`config.mk`:
```
export PLATFORM = asap7
export DESIGN_NAME = piso_shift_tx
export DESIGN_NICKNAME = d
export VERILOG_FILES = /design/src/rtl/piso_shift_tx.sv
export SDC_FILE = /design/constraint.sdc
export NUM_CORES = 1
export LEC_CHECK = 0
export BUFFER_PORTS_ARGS = -buffer_cell BUFx2_ASAP7_75t_R
export CAP_MARGIN = 15
export CORE_MARGIN = 2
export CORE_UTILIZATION = 50
export CORNER = TC
export CTS_CLUSTER_SIZE = 20
export DETAILED_ROUTE_END_ITERATION = 10
export MAX_ROUTING_LAYER = M5
export PLACE_DENSITY_LB_ADDON = 0.1
export SKIP_CTS_REPAIR_TIMING = 1
export SLEW_MARGIN = 20
export SYNTH_ARGS = -nofsm -noshare
export SYNTH_HDL_FRONTEND = slang
export SYNTH_SLANG_ARGS = --single-unit
```
`constraint.sdc`:
```
# times in ps, capacitances in fF
create_clock -name CLK -period 210 [get_ports CLK]
set_clock_uncertainty 5 [all_clocks]
set_input_delay 10.5 -clock CLK [delete_from_list [all_inputs] [get_ports CLK]]
set_output_delay 10.5 -clock CLK [all_outputs]
set_load 1 [all_outputs]
```
`src/rtl/piso_shift_tx.sv`:
```
// Parallel-in serial-out transmitter: LSB-first bit stream with FRAME/LAST markers.
// Define PISO_TX_PARITY_EN to append an even-parity bit after the data bits.
module piso_shift_tx #(
  parameter int unsigned WIDTH = 8
) (
  input  logic             CLK,
  input  logic             RSTn,
  input  logic [WIDTH-1:0] DIN,
  input  logic             LOAD_VALID,
  output logic             LOAD_READY,
  output logic             SOUT,
  output logic             SVALID,
  output logic             FRAME,
  output logic             LAST
);

`ifdef PISO_TX_PARITY_EN
  localparam int unsigned FLEN = WIDTH + 1;
`else
  localparam int unsigned FLEN = WIDTH;
`endif
  localparam int unsigned CW = $clog2(WIDTH + 1);

  typedef enum logic {ST_IDLE, ST_SHIFT} state_t;

  state_t          r_state;
  logic [FLEN-1:0] r_shift;
  logic [CW-1:0]   r_cnt;
  logic            r_sout;
  logic            r_svalid;
  logic            r_frame;
  logic            r_last;
  logic            r_ready;

  logic [FLEN-1:0] w_frame;
  logic            w_accept;
  logic            w_last_bit;
  logic            w_next_last;

`ifdef PISO_TX_PARITY_EN
  assign w_frame = {^DIN, DIN};
`else
  assign w_frame = DIN;
`endif

  assign w_accept    = LOAD_VALID & r_ready;
  assign w_last_bit  = (r_cnt == CW'(FLEN - 1));
  assign w_next_last = (r_cnt == CW'(FLEN - 2));

  // Bit 0 goes straight to SOUT on accept; r_shift holds the bits still to send.
  always_ff @(posedge CLK or negedge RSTn) begin
    if (!RSTn) begin
      r_state  <= ST_IDLE;
      r_shift  <= '0;
      r_cnt    <= '0;
      r_sout   <= 1'b0;
      r_svalid <= 1'b0;
      r_frame  <= 1'b0;
      r_last   <= 1'b0;
      r_ready  <= 1'b1;
    end else if (w_accept) begin
      r_state  <= ST_SHIFT;
      r_shift  <= w_frame >> 1;
      r_cnt    <= '0;
      r_sout   <= DIN[0];
      r_svalid <= 1'b1;
      r_frame  <= 1'b1;
      r_last   <= 1'b0;
      r_ready  <= 1'b0;
    end else begin
      case (r_state)
        ST_SHIFT: begin
          if (w_last_bit) begin
            r_state  <= ST_IDLE;
            r_shift  <= '0;
            r_cnt    <= '0;
            r_sout   <= 1'b0;
            r_svalid <= 1'b0;
            r_frame  <= 1'b0;
            r_last   <= 1'b0;
            r_ready  <= 1'b1;
          end else begin
            r_shift  <= {1'b0, r_shift[FLEN-1:1]};
            r_cnt    <= r_cnt + CW'(1);
            r_sout   <= r_shift[0];
            r_frame  <= 1'b0;
            r_last   <= w_next_last;
            r_ready  <= w_next_last;
          end
        end
        default: begin
          r_state  <= ST_IDLE;
          r_sout   <= 1'b0;
          r_svalid <= 1'b0;
          r_frame  <= 1'b0;
          r_last   <= 1'b0;
          r_ready  <= 1'b1;
        end
      endcase
    end
  end

  assign LOAD_READY = r_ready;
  assign SOUT       = r_sout;
  assign SVALID     = r_svalid;
  assign FRAME      = r_frame;
  assign LAST       = r_last;

endmodule

```
`asap7_excerpts/config.mk`:
```
# From asap7/config.mk (excerpt)
# A value set with ?= is a default, which the design's own settings replace.
export DONT_USE_CELLS          = *x1p*_ASAP7* *xp*_ASAP7*
export DONT_USE_CELLS          += SDF* ICG*
export MIN_ROUTING_LAYER       ?= M2
export MIN_CLK_ROUTING_LAYER   ?= M4
export MAX_ROUTING_LAYER       ?= M7
```
`asap7_excerpts/tech.lef`:
```
# From asap7/lef/asap7_tech_1x_201209.lef (excerpt)
LAYER M1
  TYPE ROUTING ;
  DIRECTION VERTICAL ;
  PITCH 0.036 ;
  WIDTH 0.018 ;
END M1
LAYER M2
  TYPE ROUTING ;
  DIRECTION HORIZONTAL ;
  WIDTH 0.018 ;
  PITCH 0.045 0.036 ;
END M2
LAYER M3
  TYPE ROUTING ;
  DIRECTION VERTICAL ;
  PITCH 0.036 ;
  WIDTH 0.018 ;
END M3
LAYER M4
  TYPE ROUTING ;
  DIRECTION HORIZONTAL ;
  PITCH 0.048 ;
  WIDTH 0.024 ;
END M4
LAYER M5
  TYPE ROUTING ;
  DIRECTION VERTICAL ;
  PITCH 0.048 ;
  WIDTH 0.024 ;
END M5
LAYER M6
  TYPE ROUTING ;
  DIRECTION HORIZONTAL ;
  PITCH 0.064 ;
  WIDTH 0.032 ;
END M6
LAYER M7
  TYPE ROUTING ;
  DIRECTION VERTICAL ;
  PITCH 0.064 ;
  WIDTH 0.032 ;
  TYPE ROUTING ;
  DIRECTION VERTICAL ;
END M7
# From asap7/lef/asap7sc7p5t_28_R_1x_220121a.lef (excerpt)
SITE asap7sc7p5t
  CLASS CORE ;
  SIZE 0.054 BY 0.270 ;
END asap7sc7p5t
```
`asap7_excerpts/setRC.tcl`:
```
# From asap7/setRC.tcl (excerpt)
# Resistance in kohm and capacitance in fF, per um of wire. Final timing uses extracted values instead.
set_layer_rc -layer M2 -resistance 4.62311E-02 -capacitance 1.84542E-01
set_layer_rc -layer M3 -resistance 3.63251E-02 -capacitance 1.53955E-01
set_layer_rc -layer M4 -resistance 2.03083E-02 -capacitance 1.89434E-01
set_layer_rc -layer M5 -resistance 1.93005E-02 -capacitance 1.71593E-01
set_layer_rc -layer M6 -resistance 1.18619E-02 -capacitance 1.76146E-01
set_layer_rc -layer M7 -resistance 1.25311E-02 -capacitance 1.47030E-01
set_wire_rc -signal -resistance 3.23151E-02 -capacitance 1.73323E-01
set_wire_rc -clock -resistance 5.13971E-02 -capacitance 1.44549E-01
```
`asap7_excerpts/cells.lib`:
```
/* Excerpt of the cell library that the flow read, with its values unchanged. Cells: for some kinds
   of gate, the type with the most instances after synthesis. Some cells of the worst setup path
   after layout are included. Delay tables are given for some arcs of that path. Of an arc's
   conditions, only those that set its delay on the path are kept. The other tables are samples, cut
   to their first index points. Units and nominal conditions, the same in each file, are given once.
   Everything else is left out. */
/* asap7/lib/NLDM/asap7sc7p5t_INVBUF_RVT_TT_nldm_220122.lib.gz */
library (asap7sc7p5t_INVBUF_RVT_TT_nldm_211120) {
  delay_model : table_lookup;
  capacitive_load_unit (1,ff);
  leakage_power_unit : "1pW";
  time_unit : "1ps";
  voltage_unit : "1V";
  nom_temperature : 25;
  nom_voltage : 0.7;
  operating_conditions (PVT_0P7V_25C) {
    process : 1;
    temperature : 25;
    voltage : 0.7;
  }
  lu_table_template (delay_template_7x7_x1) {
    variable_1 : input_net_transition;
    variable_2 : total_output_net_capacitance;
  }
  cell (BUFx3_ASAP7_75t_R) {
    area : 0.08748;
    pin (Y) {
      direction : output;
      function : "A";
      max_capacitance : 92.16;
      timing () {
        related_pin : "A";
        timing_sense : positive_unate;
        timing_type : combinational;
        cell_fall (delay_template_7x7_x1) {
          index_1 ("5, 10, 20, 40, 80, 160, 320");
          index_2 ("1.44, 2.88, 5.76, 11.52, 23.04, 46.08, 92.16");
          values ( \
            "16.6395, 18.8667, 22.6254, 29.2754, 41.9648, 67.0208, 116.975", \
            "18.3329, 20.5664, 24.3236, 30.9962, 43.6936, 68.7655, 118.733", \
            "22.0225, 24.2364, 27.9728, 34.4761, 47.1618, 72.2073, 122.171", \
            "28.2286, 30.5576, 34.4179, 41.1153, 53.6814, 78.6843, 128.637", \
            "36.802, 39.3076, 43.3931, 50.3196, 63.009, 88.0221, 137.98", \
            "48.5232, 51.374, 55.7983, 62.9923, 75.8811, 100.929, 150.946", \
            "64.3952, 67.6884, 72.6856, 80.5673, 93.6845, 118.575, 168.232" \
          );
        }
      }
    }
    pin (A) {
      direction : input;
      capacitance : 0.62959;
    }
  }
  cell (INVx1_ASAP7_75t_R) {
    area : 0.04374;
    leakage_power () {
      value : 51.1588;
    }
    pin (Y) {
      direction : output;
      function : "!A";
      max_capacitance : 46.08;
    }
    pin (A) {
      direction : input;
      capacitance : 0.619928;
    }
  }
}
/* asap7/lib/NLDM/asap7sc7p5t_OA_RVT_TT_nldm_211120.lib.gz */
library (asap7sc7p5t_OA_RVT_TT_nldm_211120) {
  lu_table_template (delay_template_7x7_x1) {
    variable_1 : input_net_transition;
    variable_2 : total_output_net_capacitance;
  }
  cell (OA22x2_ASAP7_75t_R) {
    area : 0.1458;
    pin (Y) {
      direction : output;
      function : "(A1 * B1) + (A1 * B2) + (A2 * B1) + (A2 * B2)";
      max_capacitance : 92.16;
      timing () {
        related_pin : "B1";
        timing_sense : positive_unate;
        timing_type : combinational;
        when : "(A1 * !A2 * !B2)";
        cell_rise (delay_template_7x7_x1) {
          index_1 ("5, 10, 20, 40, 80, 160, 320");
          index_2 ("1.44, 2.88, 5.76, 11.52, 23.04, 46.08, 92.16");
          values ( \
            "22.3746, 26.0762, 32.4719, 44.2607, 67.2001, 112.784, 203.782", \
            "23.6487, 27.34, 33.7613, 45.5418, 68.4733, 114.063, 205.055", \
            "26.0565, 29.7391, 36.119, 47.9088, 70.8584, 116.442, 207.442", \
            "30.3581, 34.0882, 40.4956, 52.3146, 75.2631, 120.856, 211.854", \
            "36.8375, 40.6608, 47.1681, 59.0766, 82.0774, 127.671, 218.676", \
            "45.7636, 49.794, 56.5006, 68.4431, 91.48, 137.237, 228.253", \
            "57.5227, 61.9523, 68.9921, 81.1542, 104.262, 149.854, 240.852" \
          );
        }
      }
    }
    pin (A1) {
      direction : input;
      capacitance : 0.547235;
    }
    pin (A2) {
      direction : input;
      capacitance : 0.585863;
    }
    pin (B1) {
      direction : input;
      capacitance : 0.500152;
    }
    pin (B2) {
      direction : input;
      capacitance : 0.554659;
    }
  }
  cell (OA31x2_ASAP7_75t_R) {
    area : 0.2187;
    leakage_power () {
      value : 191.122;
    }
    pin (Y) {
      direction : output;
      function : "(A1 * B1) + (A2 * B1) + (A3 * B1)";
      max_capacitance : 92.16;
    }
    pin (A1) {
      direction : input;
      capacitance : 0.881756;
    }
    pin (A2) {
      direction : input;
      capacitance : 0.886317;
    }
    pin (A3) {
      direction : input;
      capacitance : 1.06364;
    }
    pin (B1) {
      direction : input;
      capacitance : 0.5018;
    }
  }
}
/* asap7/lib/NLDM/asap7sc7p5t_SEQ_RVT_TT_nldm_220123.lib */
library (asap7sc7p5t_SEQ_RVT_TT_nldm_220123) {
  power_lut_template (passive_power_template_7x1) {
    variable_1 : input_transition_time;
  }
  cell (DFFASRHQNx1_ASAP7_75t_R) {
    area : 0.37908;
    leakage_power () {
      value : 288.555;
    }
    pin (QN) {
      direction : output;
      function : "IQN";
      max_capacitance : 46.08;
    }
    pin (CLK) {
      direction : input;
      capacitance : 0.462899;
      internal_power () {
        when : "(!D * !RESETN * !SETN * !QN)";
        rise_power (passive_power_template_7x1) {
          index_1 ("5, 10, 20");
          values ( \
            "0.267014, 0.264108, 0.259228" \
          );
        }
      }
    }
    pin (D) {
      direction : input;
      capacitance : 0.561679;
    }
    pin (RESETN) {
      direction : input;
      capacitance : 0.73979;
    }
    pin (SETN) {
      direction : input;
      capacitance : 1.07945;
    }
    ff (IQN,IQNN) {
      clear : "!SETN";
      clocked_on : "CLK";
      next_state : "!D";
      preset : "!RESETN";
    }
  }
}
```
# == The excerpt's cells in the synthesized netlist ==
# synth_cells_by_type
cell,count,total_area_um2
DFFASRHQNx1,17,6.444
INVx1,9,0.394
OA31x2,6,1.312
OA22x2,6,0.875
BUFx3,2,0.175
types not in the excerpt (21),39,4.082
all cells,79,13.282

# == Cell delays on the worst setup path of the routed design ==
# Extracted parasitics: loads include the wires, and delays are computed at the effective capacitance, not at the whole load.
# layout_path_start
kind,register to register
launch_clk_at_ps,44.4
# layout_arcs
cell,arc,edges,input_wire_delay_ps,in_slew_ps,fanout,output_load_fF,cell_delay_ps
DFFASRHQNx1,CLK to QN,rise to fall,0.0,29.6,5,3.84,79.2
BUFx3,A to Y,fall to fall,0.5,46.1,4,3.84,33.1
NOR2x1,A to Y,fall to rise,0.1,14.7,1,0.57,11.6
OA31x2,B1 to Y,rise to rise,0.0,15.7,1,0.81,28.8
OA22x2,B1 to Y,rise to rise,0.1,11.1,1,0.63,21.8
# layout_path_end
t_arrival_ps,219.8
required_time_ps,232.7
path_slack_ps,12.9

==> impl_metrics.json <==
{
  "first_pass_iters": 2,
  "track_usage_pct": 4.53,
  "insertion_delay_ps": 44,
  "rsz0062_at_grt": "no",
  "synth_fa_ha_area_share_pct": 0,
  "synth-xor-area-share_pct": 1.21,
  "p_leak_nw": 11.5,
  "holdPathStages": 3,
  "synth_top_area_share_pct": 48.5,
  "place_ws_ps": 18.9,
  "rr_worst_depth": 4,
  "min_from": "LOAD_VALID",
  "synth_area_leaders": "DFFASRHQNx1, OA31x2, OA22x2, OAI22x1, NOR2x1",
  "wire_per_inst_um": 1.43,
  "ys_seq_elements": 17,
  "final_common_cell": "BUFx2",
  "hold_viol_final": 0,
  "cts_max_level": 1,
  "area.growth.synth_to_final_pct": 37.4,
  "die_height_um": 9.15,
  "cts.sinks": 17,
  "slew_violations": 0,
  "ant_nets": 0,
  "rows": 18,
  "path_clk_slew_ps": 30,
  "yosys.area_share.simple_pct": 12.5,
  "port_buffers": 15,
  "worst_pin_slew_ps": 75.5,
  "setup_viol": 0,
  "hp-class": "in2reg",
  "nets": 151,
  "yosysSeqAreaShare_pct": 48.5,
  "path_delay_family": "flip-flops",
  "syn_area_per_cell_um2": 0.168,
  "root_buffer": "BUFx2",
  "start_kind": "flip-flop",
  "vias": 962,
  "synth_compound_area_share_pct": 29.4,
  "die_area_um2": 83.8,
  "synth_cell_types": 26,
  "crit_chain": "BUFx3, NOR2x1, OA31x2, OA22x2",
  "setup_tns_ps": 0,
  "synth_comb_area_leader": "compound AO/OA/AOI/OAI gates",
  "cts_buffers": 3,
  "cp.required_ps": 233,
  "cpMaxStageDelayCell": "DFFASRHQNx1",
  "critPathCaptureType": "flip-flop",
  "drt-total-wl_um": 250,
  "critPathMaxFanout": 5,
  "grt_pass1_vias": 820,
  "overflow": 0,
  "initial_utilization_pct": 53.8,
  "grt_pass1_wl_um": 380,
  "regToRegStartpoint": "r_state",
  "fin_ws_ps": 12.9,
  "drc": 0,
  "critPathKind": "reg2reg",
  "postSynthCellCount": 79,
  "core_area_um2": 24.7,
  "ys_warn_count": 1,
  "gp_congestion": 0.507,
  "finalCriticalPeriod_ps": 197,
  "routed_via_density": 5.50,
  "grt_max_degree": 18,
  "powerDensity_nw_per_um2": 26300,
  "r2r-end": "r_shift[5]",
  "fp.dieW_um": 9.15,
  "pin_count": 16,
  "n_antenna_cell": 0,
  "drtIter0Drc": 51,
  "dp_hpwl_um": 177,
  "cts_tree": "done",
  "outcome": "finished clean",
  "synth_largest_area_cell": "DFFASRHQNx1",
  "slowest_delay_ps": 79,
  "crit_arrival_ps": 220,
  "ir_drop_v": 0.0103,
  "fmax_mhz": 5070,
  "clock_path_buffers": 2,
  "path_buf_inv": 1,
  "max_slew_margin_pct": 76.4,
  "most-common-layout-cells": "BUFx2, DFFASRHQNx1, TIEHIx1",
  "cap_violations": 0,
  "synth.cell_area_um2": 13.3,
  "post-route-period-util_pct": 93.8,
  "r2r_slack_ps": 13,
  "cp.depth": 4,
  "hold_end": "SOUT",
  "drive_above_1_share_pct": 50.4
}
layer usage:
layer | share of wire [%] | up-vias | GRT usage (%) | wire (µm)
M7 | 0 | - | - | 0
M4 | 12 | 13 | 1.84 | 29
M2 | 35 | 519 | 7.22 | 87
M1 | - | 380 | - | -
M5 | 6.0 | 0 | 1.77 | 15
M3 | 47 | 50 | 6.29 | 118
M6 | 0 | 0 | - | 0
power breakdown:
group | switching, mW | total (mW) | internal [mW]
Combinational | 0.115 | 0.258 | 0.143
Clock | 0.0288 | 0.0482 | 0.0194
Sequential | 0.0276 | 0.174 | 0.147
cell usage after synthesis, drive strengths merged:
master and instances:
BUF 5, OR2 2, NOR3 1, OA21 1, OAI22 5, NAND2 2, TIEHI 1, OA22 6
NOR2 6, OA211 2, XOR2 1, INV 11, OR3 2, AO22 1, AO21 2, AND4 1
DFFASRHQN 17, AO32 2, OA31 6, OAI21 1, AND3 3, AND2 1
worst reg2reg max path, delay by kind of cell, from the launching register on:
family,cells,stage delay (ps)
compound gates,2,51
flops,1,79
buf+inv,1,34
simple gates,1,12
how the worst max path moves through the flow:
stage               startpoint    endpoint  slack, ps
global placement       r_state  r_shift[0]         20
CTS                    r_state  r_shift[5]         13
detailed placement     r_state  r_shift[0]         19
finish                 r_state  r_shift[5]         13
global route           r_state  r_shift[5]         10
floorplan             r_cnt[0]      SVALID          8
through the flow:
step	instances	util (%)	cell area (µm²)	hold WS [ps]	total power, mW
global placement	150	66.6	16.4	17.4	0.428
global route	175	74.0	18.3	2.67	0.501
finish	175	74.0	18.3	3.64	0.480
detailed placement	150	66.6	16.4	17.6	0.430
floorplan	95	-	14.0	-21.2	0.382
CTS	154	67.8	16.7	-36.6	0.477
flip-flops by register name, indices dropped and copies added, names as in the netlist:
name,flops
LAST,1
SVALID,1
r_shift,7
FRAME,1
r_state,1
SOUT,1
LOAD_READY,1
r_cnt,4
final cells by class:
type | count | area [µm²]
fillers | 131 | 6.42
flip-flops and latches | 17 | 6.44
multi-input cells | 45 | 5.73
inverters | 11 | 0.525
well taps | 36 | 1.05
clock buffers | 4 | 0.292
tie cells | 17 | 0.744
repair buffers | 45 | 3.47
kinds of logic (layout without fill, tap and decap cells):
kind of cell	Yosys count	after routing
buffers and inverters	16	60
AO/OA/AOI/OAI	26	26
AND/OR/NAND/NOR	18	18
flip-flops	17	17
other	1	17
XOR/XNOR	1	1
Power figures use the tool's default switching activity.
